`src/rtl/branch_outcome_predictor.sv`:
```
// Branch outcome predictor: a table of 2-bit saturating counters indexed by PC.
// Predicts at decode, trains on ALU resolve, and pulses mispredict with a
// corrected fetch PC one cycle after a resolve that disagrees with its prediction.
module branch_outcome_predictor #(
  parameter int unsigned INDEX_BITS = 4,
  parameter int unsigned ADDR_WIDTH = 32
) (
  input  logic                  clk,
  input  logic                  rst,
  // Prediction request from decode
  input  logic                  predict_valid,
  input  logic [ADDR_WIDTH-1:0] predict_addr,
  input  logic [ADDR_WIDTH-1:0] predict_offset,
  output logic                  prediction_valid,
  output logic                  prediction_taken,
  output logic [ADDR_WIDTH-1:0] predicted_target,
  // Resolution from the ALU
  input  logic                  resolve_valid,
  input  logic [ADDR_WIDTH-1:0] resolve_addr,
  input  logic [ADDR_WIDTH-1:0] resolve_target,
  input  logic                  resolve_taken,
  input  logic                  resolve_predicted,
  output logic                  mispredict,
  output logic [ADDR_WIDTH-1:0] redirect_pc
);

  localparam int unsigned Entries = 2 ** INDEX_BITS;
  localparam logic [1:0]  CtrInit = 2'b01;  // weakly not-taken

  logic [1:0]            ctr_q [Entries];
  logic [INDEX_BITS-1:0] pred_idx;
  logic [INDEX_BITS-1:0] res_idx;
  logic [1:0]            pred_ctr;
  logic [1:0]            res_ctr;
  logic [1:0]            res_ctr_next;
  logic                  mismatch;
  logic [ADDR_WIDTH-1:0] redirect_next;
  logic [ADDR_WIDTH-1:0] target_next;

  // Index from word-aligned PC bits; byte offset bits are ignored.
  always_comb begin
    pred_idx = predict_addr[INDEX_BITS+1:2];
    res_idx  = resolve_addr[INDEX_BITS+1:2];
  end

  // Combinational reads; the prediction sees the pre-update value on a same-index collision.
  always_comb begin
    pred_ctr    = ctr_q[pred_idx];
    res_ctr     = ctr_q[res_idx];
    target_next = predict_addr + predict_offset;
  end

  // Saturating counter update.
  always_comb begin
    res_ctr_next = res_ctr;
    if (resolve_taken) begin
      if (res_ctr != 2'b11) res_ctr_next = res_ctr + 2'b01;
    end else begin
      if (res_ctr != 2'b00) res_ctr_next = res_ctr - 2'b01;
    end
  end

  // Mismatch detection and corrected fetch PC.
  always_comb begin
    mismatch      = resolve_valid && (resolve_taken != resolve_predicted);
    redirect_next = resolve_taken ? resolve_target : resolve_addr + ADDR_WIDTH'(4);
  end

  // Counter table storage; single write port driven by the resolve path.
  always_ff @(posedge clk or posedge rst) begin
    if (rst) begin
      for (int i = 0; i < Entries; i++) begin
        ctr_q[i] <= CtrInit;
      end
    end else if (resolve_valid) begin
      ctr_q[res_idx] <= res_ctr_next;
    end
  end

  // Registered prediction outputs; taken/target hold when no request.
  always_ff @(posedge clk or posedge rst) begin
    if (rst) begin
      prediction_valid <= 1'b0;
      prediction_taken <= 1'b0;
      predicted_target <= '0;
    end else begin
      prediction_valid <= predict_valid;
      if (predict_valid) begin
        prediction_taken <= pred_ctr[1];
        predicted_target <= target_next;
      end
    end
  end

  // Registered mispredict pulse; redirect_pc only changes on a mismatch.
  always_ff @(posedge clk or posedge rst) begin
    if (rst) begin
      mispredict  <= 1'b0;
      redirect_pc <= '0;
    end else begin
      mispredict <= mismatch;
      if (mismatch) redirect_pc <= redirect_next;
    end
  end

endmodule

```
`config.mk`:
```
export PLATFORM = ihp-sg13g2
export DESIGN_NAME = branch_outcome_predictor
export DESIGN_NICKNAME = d
export VERILOG_FILES = /design/src/rtl/branch_outcome_predictor.sv
export SDC_FILE = /design/constraint.sdc
export NUM_CORES = 1
export LEC_CHECK = 0
export BUFFER_PORTS_ARGS = -buffer_cell sg13g2_buf_1
export CAP_MARGIN = 20
export CORE_MARGIN = 20
export CORE_UTILIZATION = 35
export DETAILED_ROUTE_END_ITERATION = 7
export SYNTH_ARGS = -nofsm -noshare
export SYNTH_HDL_FRONTEND = slang
export SYNTH_SLANG_ARGS = --single-unit
```
`constraint.sdc`:
```
create_clock -name clk -period 5.5 [get_ports clk]
set_clock_uncertainty 0.2 [all_clocks]
set_input_delay 0.275 -clock clk [delete_from_list [all_inputs] [get_ports clk]]
set_output_delay 0.275 -clock clk [all_outputs]
set_load 0.02 [all_outputs]
```
## After elaboration in Yosys (flattened, before gate mapping)

Index checks and enable logic that the tools add are counted.

- Add/subtract/negate cells: 4
- Shifts and indexed selects: 0
- Equality and inequality tests: 2
- Muxes and demuxes: 13
- Bitwise logic cells: 2
- Div/mod/pow operators: 0
- $lt $le $gt $ge: 3
- Reduce and logical (&&, ||, !) cells: 3
- $mul: 0

Operators by type and width:

| kind | number |
|---|---|
| 32-bit by 3-bit adder with 32-bit output (second input constant) | 1 |
| 32-bit adder | 1 |
| 32-bit bitwise mux | 1 |
| 32-bit 2-to-1 mux | 1 |
| 2-bit binary-select mux with 4-bit select | 2 |
| 2-bit 2-to-1 mux | 8 |
| 5-bit >= comparator (second input constant) | 2 |
| 4-bit inverter with 5-bit output | 2 |
| 2-bit demux with 4-bit select | 1 |
| 5-bit by 1-bit < comparator with 1-bit output (second input constant) | 1 |
| 2-bit by 1-bit adder with 2-bit output (second input constant) | 1 |
| 1-bit logical AND | 2 |
| 2-bit inequality test (second input constant) | 1 |
| 2-bit nonzero test | 1 |
| 2-bit by 1-bit subtractor with 2-bit output (second input constant) | 1 |
| 1-bit inequality test | 1 |

- Logic and storage cells: 48
- Bits in latches: 0
- Input bits: 134
- RAM bits: 0
- Bits in registers: 99
- ROM bits: 0
- Memories kept: 0

## Depth between registers and ports, before layout

Gate-level depths: netlist (run 1).

- Depth in word-level cells: 8
- Gate-level depth with buffers: 15

## Worst setup path after synthesis (run 1)

Ideal clock, no wire load.

- Path type: input to register
- From: input port resolve_addr[3]
- To: register redirect_pc[31]
- Arrival: 2.139 ns
- Slack: 3.034 ns
- Buffers on the path: 4
- Stages on the path: 15
- Path through: buf_16 -> and4_1 -> buf_4 -> and4_2 -> nand4_1 -> or4_1 -> buf_4 -> nor4_2 -> and2_2 -> and2_2 -> buf_8 -> and4_2 -> nand3_1 -> xor2_1 -> o21ai_1

- Word-level cells in the longest chain between the ends: 2

RTL lines:

| item | line | text |
|---|---|---|
| start, declared | 19 | `input logic [ADDR_WIDTH-1:0] resolve_addr,` |
| 32-bit by 3-bit adder with 32-bit output | 66 | `redirect_next = resolve_taken ? resolve_target : resolve_addr + ADDR_WIDTH'(4);` |
| 32-bit 2-to-1 mux | 66 |  |
| end signal, assigned | 102 | `if (mismatch) redirect_pc <= redirect_next;` |
| end, declared | 24 | `output logic [ADDR_WIDTH-1:0] redirect_pc` |

No other way between the ends.
A chain may end at the register's enable or synchronous reset.

## Worst setup path in the final report (run 1)

- From: input port resolve_addr[4]
- To: register redirect_pc[31]

Same word-level chain as after synthesis.

==> impl_metrics.toml, run 1 <==
[yosys]
synth_area_per_cell_sq_um = 16.1
syn_area_sq_um = 11800
synth-seq-cells = 99
ys_seq_area_share_pct = 40.9
synth_cell_types = 33
netlist_instances = 737
synthFlopType = "dfrbpq_1"
yosys_warnings = 1
synth_nets = 871

[pwr]
power.density_nw_per_um2 = 175
total_power_mw = 2.52
vdd_drop_max_v = 0.00200
p_leak_nw = 1210

[sta]
finalHoldViolCount = 0
setup_viol = 0
slew_headroom_pct = 86.2
setup_tns_ns = 0
rsz0062_at_grt = "no"
finalCritPeriodShare_pct = 43.7
slew_viol_final = 0
min_period_ns = 2.40
drv_fanout = 1
tightest_slew_ns = 0.347
max_clock_freq_mhz = 416

[die]
row_count = 47
die-area_sq_um = 50200
n_tap_cell = 0
initial_core_util_pct = 36.4
io-pin-count = 201
die_w_um = 224
core_area_sq_um = 32600
dieHeight_um = 224

[cells_and_area]
area_growth_pct = 21.8
layout_common_cells = "buf_1, dfrbpq_1, nor2_1, a21oi_1, o21ai_1"
n_fill_cell = 1988
antenna_cells = 0
final_common_cell = "buf_1"
fin_cells = 993
register_area_sq_um = 4850
fin_area_sq_um = 14400
nNetsFinal = 1116
multiInputGateArea_sq_um = 6340
drive_gt1_share_pct = 2.22

[global_routing]
grt_max_degree = 17
grt_overflow = 0
grt_first_pass_wirelength_mm = 42.7
grt_pass1_vias = 6275
antenna_found_initial = 0
grt_use_total_pct = 7.34

[status]
status = "finished, violations left"
violations = "fanout limit"

[setup_path]
end_kind = "flip-flop"
path_cells = "buf_1 > and4_1 > and4_2 > nand4_1 > or4_1 > nor4_2 > and2_2 > and2_2 > and4_2 > nand3_1 > xor2_1 > o21ai_1"
crit_path_start_kind = "primary input"
crit_type = "primary input to flip-flop"
ff2ff_setup_slack_ns = 3.81
cp_slowest_stage_delay_ns = 0.27
crit_required_ns = 5.47
worstPathArrival_ns = 2.38
worstPathMaxFanout = 6
slowest_stage = "and4_1"

[worst_hold_path]
hold_path.class = "primary input to flip-flop"

[cts]
post_cts_resized = 0
hold_buffers = 25
cts_buffers = 17
htreeDepth = 4
cts_tree = "done"
cts_buffer_depth = 2
cts-root-buf = "buf_8"
cts_setup_buffers = 0
clkLatencyLatePin_ns = 0.30
clock_sinks = 99
clkTransAtPathRegs_ns = 0.03

[placement]
place_area_sq_um = 13200
port-buffer-count = 200
gp_congestion = 0.594
dpl.cell_count = 938
dp_hpwl_mm = 22.4

[routing]
ant_nets = 0
remaining_drc_errors = 0
num_vias = 5913
viasPerCell = 5.95
wire_per_inst_um = 27.7
wirelength_mm = 27.5
firstDrtPassIters = 5
drt-initial-drc-count = 231

[run]
cap_violations = 0
## path summary, 6_finish.rpt
kind | from | end | cells past startpoint
worst max-delay path | resolve_addr[4] | redirect_pc[31]$_DFFE_PP0P_ | 12
worst min-delay path | resolve_addr[31] | redirect_pc[31]$_DFFE_PP0P_ | 3
worst max register to register | ctr_q[1]$_DFFE_PP0P_ | ctr_q[7]$_DFFE_PP0P_ | 7
worst min register to register | redirect_pc[16]$_DFFE_PP0P_ | redirect_pc[16]$_DFFE_PP0P_ | 2
max in group asynchronous | rst | ctr_q[31]$_DFFE_PP0P_ | 6
min in group asynchronous | rst | predicted_target[26]$_DFFE_PP0P_ | 2
## cell usage after synthesis, drive strengths merged (9+ instances only)
cell / number / share of area (%)
nor2b: 9 / 0.69
mux4: 15 / 4.8
nand4: 9 / 0.83
dfrbpq: 99 / 41
nand3: 16 / 1.2
nor2: 81 / 5.0
or2: 9 / 0.69
mux2: 47 / 7.2
and3: 10 / 1.1
nand2: 63 / 3.9
a21o: 11 / 1.2
xor2: 36 / 4.4
a21oi: 64 / 4.9
xnor2: 54 / 6.6
and2: 11 / 0.87
inv: 32 / 1.5
nor3: 21 / 1.6
o21ai: 64 / 4.9
buf: 51 / 4.0
## registers in the layout (all words and copies together), names as in the netlist
| register | count |
|---|---|
| predicted_target | 32 |
| redirect_pc | 32 |
| prediction_valid | 1 |
| ctr_q | 32 |
| mispredict | 1 |
| prediction_taken | 1 |
## through the flow
stage	worst slack, ns	utilization (%)	hold slack [ns]
final	3.10	44.3	0.0216
after global routing	2.91	44.3	0.0117
after floorplan	3.03	-	0.0985
after detailed placement	2.75	40.5	0.0750
after global placement	2.79	40.5	0.0715
after CTS	3.08	44.3	0.000616
## worst max-delay path, delay by kind of cell
family	cells	cell delay, ns
compound gates	1	0.08
xor+xnor	1	0.11
buf+inv	1	0.14
simple gates	9	1.77
## final cells by class
| cell class | instances | share of cell area [%] |
|---|---|---|
| clock inverter | 13 | 0.491 |
| timing repair buffer | 277 | 15.5 |
| sequential | 99 | 33.6 |
| clock buffer | 17 | 5.19 |
| inverter | 32 | 1.21 |
| multi-input combinational | 555 | 44.0 |
## kinds of logic after synthesis
kind of cell           count (synthesis)  synth area share (%)
AO/OA/AOI/OAI                        151                  12.3
XOR/XNOR                              90                  11.0
buffers and inverters                 83                  5.50
flip-flops                            99                  40.9
multiplexers                          62                  12.0
AND/OR/NAND/NOR                      252                  18.2
## where the power goes
group	switching, mW	total [mW]	internal [mW]
combinational	0.274	0.521	0.247
sequential	0.0836	1.33	1.24
clock	0.234	0.677	0.443
total	0.591	2.52	1.93
## metal layers
| metal | up-vias | wire length (um) | track usage, % | part of all wire [%] |
|---|---|---|---|---|
| Metal1 | 3127 | - | - | - |
| Metal2 | 2705 | 13800 | 17.5 | 50 |
| Metal3 | 79 | 13000 | 12.3 | 47 |
| Metal4 | 2 | 652 | 0.0782 | 2.4 |
| Metal5 | - | 6 | 0 | 0.022 |
Power figures use the tool's default switching activity.
==> inputs of run 2 (changes only) <==
==> constraint.sdc (replaced) <==
create_clock -name clk -period 2 [get_ports clk]
set_clock_uncertainty 0.2 [all_clocks]
set_input_delay 0.1 -clock clk [delete_from_list [all_inputs] [get_ports clk]]
set_output_delay 0.1 -clock clk [all_outputs]
set_load 0.02 [all_outputs]
==> impl_metrics.toml, run 2 (synthesized netlist as in run 1, its figures left out) <==
[cells_and_area]
final_common_cell = "buf_1"
area_growth_pct = 39.6
antenna_cells = 0
n_fill_cell = 1837
fin_area_sq_um = 16500
layout_common_cells = "buf_1, dlygate4sd3_1, dfrbpq_1, nor2_1, o21ai_1"
nNetsFinal = 1292
drive_gt1_share_pct = 3.42
register_area_sq_um = 4850
multiInputGateArea_sq_um = 6380
fin_cells = 1169
largestRegisters = "ctr_q: 32 flops, predicted_target: 32 flops, redirect_pc: 32 flops"

[setup_path]
cp_top_family = "buffers and inverters"
cp.depth = 13
crit_path_start_kind = "primary input"
reg2regPathDepth = 6
crit_buf_inv = 4
worstPathArrival_ns = 1.88
path_cells = "buf_1 > dlygate4sd3_1 > xor2_1 > nand4_1 > nor4_2 > o21ai_1 > buf_2 > and3_1 > nor4_2 > buf_1 > nor3_1 > nand2b_1 > mux2_1"
crit_type = "primary input to flip-flop"
end_kind = "flip-flop"
cp_slowest_stage_delay_ns = 0.38
worstPathMaxFanout = 3
crit_required_ns = 1.99
slowest_stage = "dlygate4sd3_1"

[global_routing]
grt_first_pass_wirelength_mm = 46.5
grt_max_degree = 17
grt_use_total_pct = 8.02
grt_pass1_vias = 6825
antenna_found_initial = 0
grt_overflow = 0

[sta]
slew_headroom_pct = 84.4
finalHoldViolCount = 0
fin_hold_ws_ns = 0.0193
setup_viol = 0
tightest_slew_ns = 0.392
drv_fanout = 1
worst_slack_ns = 0.109
rsz0062_at_grt = "yes"
slew_viol_final = 0
max_clock_freq_mhz = 529
min_period_ns = 1.89
setup_tns_ns = 0
finalCritPeriodShare_pct = 94.6

[worst_hold_path]
hold_depth = 5
hold_path.class = "primary input to flip-flop"

[die]
dieHeight_um = 224
die-area_sq_um = 50200
io-pin-count = 201
row_count = 47
die_w_um = 224
n_tap_cell = 0
initial_core_util_pct = 36.4
core_area_sq_um = 32600

[cts]
clkLatencyLatePin_ns = 0.30
cts-root-buf = "buf_8"
clock_sinks = 99
htreeDepth = 4
clkTransAtPathRegs_ns = 0.03
cts_buffers = 17
cts_buffer_depth = 2
cts_tree = "done"

[routing]
remaining_drc_errors = 0
wirelength_mm = 30.3
num_vias = 6593
ant_nets = 0
firstDrtPassIters = 4
drt-initial-drc-count = 229
wire_per_inst_um = 25.9
viasPerCell = 5.64

[placement]
place_ws_ns = -0.250
port-buffer-count = 200
gp_congestion = 0.594
dp_hpwl_mm = 23.4
dpl.cell_count = 1025
place_area_sq_um = 13800

[run]
cap_violations = 0

[status]
violations = "fanout limit"
status = "finished, violations left"

[pwr]
p_leak_nw = 1120
vdd_drop_max_v = 0.00585
power.density_nw_per_um2 = 432
-- run 2: cell count changes in the layout (fill, tap and decap cells not counted), sizes merged --
cell,delta
dlygate4sd3,+85
buf,+91
-- run 2: path summary, 6_finish.rpt --
kind	start	to	slack, ns
worst min-delay path	predict_offset[15]	predicted_target[15]$_DFFE_PP0P_	0.02
worst max-delay path	predict_offset[13]	predicted_target[21]$_DFFE_PP0P_	0.11
worst min register to register	redirect_pc[24]$_DFFE_PP0P_	redirect_pc[24]$_DFFE_PP0P_	0.08
max in group asynchronous	rst	ctr_q[13]$_DFFE_PP0P_	0.77
worst max register to register	ctr_q[3]$_DFFE_PP0P_	ctr_q[7]$_DFFE_PP0P_	0.53
min in group asynchronous	rst	predicted_target[26]$_DFFE_PP0P_	0.25
-- run 2: metal layers --
| metal | vias to the layer above | track usage (%) | wire, um |
|---|---|---|---|
| Metal2 | 3015 | 19.9 | 16100 |
| Metal4 | 0 | 0.0782 | 590 |
| Metal5 | - | 0 | 0 |
| Metal1 | 3479 | - | - |
| Metal3 | 99 | 12.9 | 13600 |
-- run 2: worst min-delay path, delay by kind of cell --
family / cells / cell delay (ns)
buf+inv: 2 / 0.16
compound gates: 1 / 0.06
xor+xnor: 2 / 0.16
-- run 2: metrics by stage --
stage	util (%)	total power [mW]
detailed placement	42.5	5.14
floorplan	-	4.58
CTS	50.5	7.19
finish	50.8	7.15
global placement	42.5	5.12
global route	50.8	7.47
-- run 2: area by class of cell --
cell class / instances / share of cell area (%)
clock inverter: 13 / 0.428
clock buffer: 17 / 4.53
inverter: 32 / 1.06
sequential: 99 / 29.3
timing repair buffer: 453 / 26.0
multi-input combinational: 555 / 38.6
-- run 2: where the power goes --
| part | switching [mW] | internal [mW] |
|---|---|---|
| registers | 0.231 | 3.42 |
| logic | 0.798 | 0.858 |
| clock network | 0.628 | 1.22 |
-- run 2: what timing repair did --
item,CTS,global route
hold buffers,110,0
gates resized for setup,0,7
setup buffers,0,5
endpoints found under the hold margin,58,0
endpoints found under the setup margin,0,11
==> inputs of run 3 (changes only) <==
==> constraint.sdc (replaced) <==
create_clock -name clk -period 2.28 [get_ports clk]
set_clock_uncertainty 0.2 [all_clocks]
set_input_delay 0.114 -clock clk [delete_from_list [all_inputs] [get_ports clk]]
set_output_delay 0.114 -clock clk [all_outputs]
set_load 0.02 [all_outputs]
==> impl_metrics.toml, run 3 (synthesized netlist as in run 1, its figures left out) <==
[pwr]
total_power_mw = 6.25
vdd_drop_max_v = 0.00285
power.switching_mw = 1.44
p_sw_share_pct = 23.1
power_frac_comb_pct = 22.9
internal-power_mw = 4.81
power.density_nw_per_um2 = 388
clock_power_share_pct = 25.9
p_leak_nw = 1140
power_frac_seq_pct = 51.2

[cells_and_area]
fin_cells = 1103
largestRegisters = "ctr_q: 32 flops, predicted_target: 32 flops, redirect_pc: 32 flops"
area_growth_pct = 35.9
nNetsFinal = 1226
final_util_pct = 49.4
antenna_cells = 0
fin_area_sq_um = 16100
n_fill_cell = 1884
final_common_cell = "buf_1"
layout_common_cells = "buf_1, dlygate4sd3_1, dfrbpq_1, nor2_1"
drive_gt1_share_pct = 2.90

[placement]
place_ws_ns = -0.00605
port-buffer-count = 200
place_area_sq_um = 13300
dp_hpwl_mm = 22.9
gp_congestion = 0.598
dpl.cell_count = 953

[routing]
firstDrtPassIters = 4
num_vias = 6324
drt-initial-drc-count = 224
wirelength_mm = 29.7
remaining_drc_errors = 0
ant_nets = 0
wire_per_inst_um = 26.9
viasPerCell = 5.73

[global_routing]
grt_use_total_pct = 7.84
grt_first_pass_wirelength_mm = 45.4
grt_overflow = 0
antenna_found_initial = 0
grt_pass1_vias = 6639
grt_max_degree = 17

[sta]
slew_headroom_pct = 84.9
finalHoldViolCount = 0
finalCritPeriodShare_pct = 93.8
max_clock_freq_mhz = 467
setup_viol = 0
min_period_ns = 2.14
drv_fanout = 1
worst_slack_ns = 0.141
slew_viol_final = 0
tightest_slew_ns = 0.379

[worst_hold_path]
hold_path.class = "primary input to flip-flop"
worstHoldStart = "resolve_addr[27]"
hold_depth = 3
min_to = "redirect_pc[27]$_DFFE_PP0P_"

[run]
cap_violations = 0

[setup_path]
cp_top_family = "compound AO/OA/AOI/OAI gates"
r2r_start = "ctr_q[1]$_DFFE_PP0P_"
slowest_stage = "dlygate4sd3_1"
end_kind = "flip-flop"
crit_type = "primary input to flip-flop"
worstReg2RegEnd = "ctr_q[4]$_DFFE_PP1P_"
crit_path_start_kind = "primary input"
path_cells = "dlygate4sd3_1 > buf_1 > a22oi_1 > or3_1 > nand3_1 > a21o_1 > o21ai_1 > buf_2 > a22oi_1 > nand4_1 > and4_1 > a21oi_1 > xnor2_1 > a21oi_1"
cp_slowest_stage_delay_ns = 0.37
crit_buf_inv = 3
reg2regPathDepth = 5
ff2ff_setup_slack_ns = 0.76
worstPathMaxFanout = 3
worstPathArrival_ns = 2.11
crit_required_ns = 2.25

[die]
initial_core_util_pct = 36.4
io-pin-count = 201
die-area_sq_um = 50200
dieHeight_um = 224
n_tap_cell = 0
die_w_um = 224
core_area_sq_um = 32600
row_count = 47

[cts]
clkLatencyLatePin_ns = 0.30
cts_buffer_depth = 2
clkTransAtPathRegs_ns = 0.03
cts_buffers = 17
cts_tree = "done"
cts-root-buf = "buf_8"
clock_sinks = 99
htreeDepth = 4

[status]
violations = "fanout limit"
status = "finished, violations left"
-- run 3: cell count changes in the layout (fill, tap and decap cells not counted), sizes merged --
| cell | previous run | this run |
|---|---|---|
| buf | 360 | 288 |
| dlygate4sd3 | 110 | 116 |
-- run 3: power groups by stage --
| stage | Combinational, mW | Sequential (mW) | Clock, mW |
|---|---|---|---|
| floorplan | 0.735 | 3.29 | 0 |
| global placement | 1.24 | 3.22 | 0 |
| detailed placement | 1.26 | 3.22 | 0 |
| CTS | 1.43 | 3.20 | 1.65 |
| global route | 1.56 | 3.24 | 1.72 |
| finish | 1.43 | 3.20 | 1.62 |
-- run 3: worst max-delay path by stage --
stage                                 start                          endpoint  slack [ns]  cells past startpoint
after floorplan             resolve_addr[3]       redirect_pc[31]$_DFFE_PP0P_       0.004                     15
after global placement      resolve_addr[5]       redirect_pc[31]$_DFFE_PP0P_        0.02                     12
after detailed placement    resolve_addr[5]       redirect_pc[31]$_DFFE_PP0P_      -0.006                     12
after CTS                   predict_addr[0]  predicted_target[30]$_DFFE_PP0P_        0.02                     13
after global routing      predict_offset[8]  predicted_target[26]$_DFFE_PP0P_       -0.01                     15
final                     predict_offset[0]  predicted_target[30]$_DFFE_PP0P_        0.14                     14
-- run 3: what timing repair did --
action	CTS	global route
hold buffers	117	0
hold endpoints to repair	60	0
setup buffers	0	5
setup endpoints to repair	0	13
resized for setup	0	5
-- run 3: cell type report --
cell class	instances	area (sq um)	share of cell area, %
repair buffers	387	3880	24.1
clock buffers	17	749	4.65
multi-input cells	555	6370	39.6
clock inverters	13	70.8	0.439
flip-flops and latches	99	4850	30.1
inverters	32	174	1.08
-- run 3: per-layer routing --
layer / wire length, um / part of all wire (%) / GRT usage [%]
Metal2: 15500 / 52 / 19.0
Metal3: 13400 / 45 / 12.7
Metal5: 11 / 0.037 / 0
Metal4: 816 / 2.7 / 0.287
-- run 3: worst reg2reg max path: stages, from the launching register on --
cell,delay (ns)
dfrbpq_1,0.21
mux4_1,0.20
mux4_1,0.24
o21ai_1,0.25
buf_1,0.19
mux2_1,0.12
-- run 3: through the flow --
stage / hold slack, ns / setup TNS [ns]
after floorplan: -0.0538 / 0
after detailed placement: 0.0770 / -0.00605
final: 0.00407 / 0
after global routing: 0.0159 / -0.0203
after global placement: 0.0710 / 0
after CTS: 0.00335 / 0
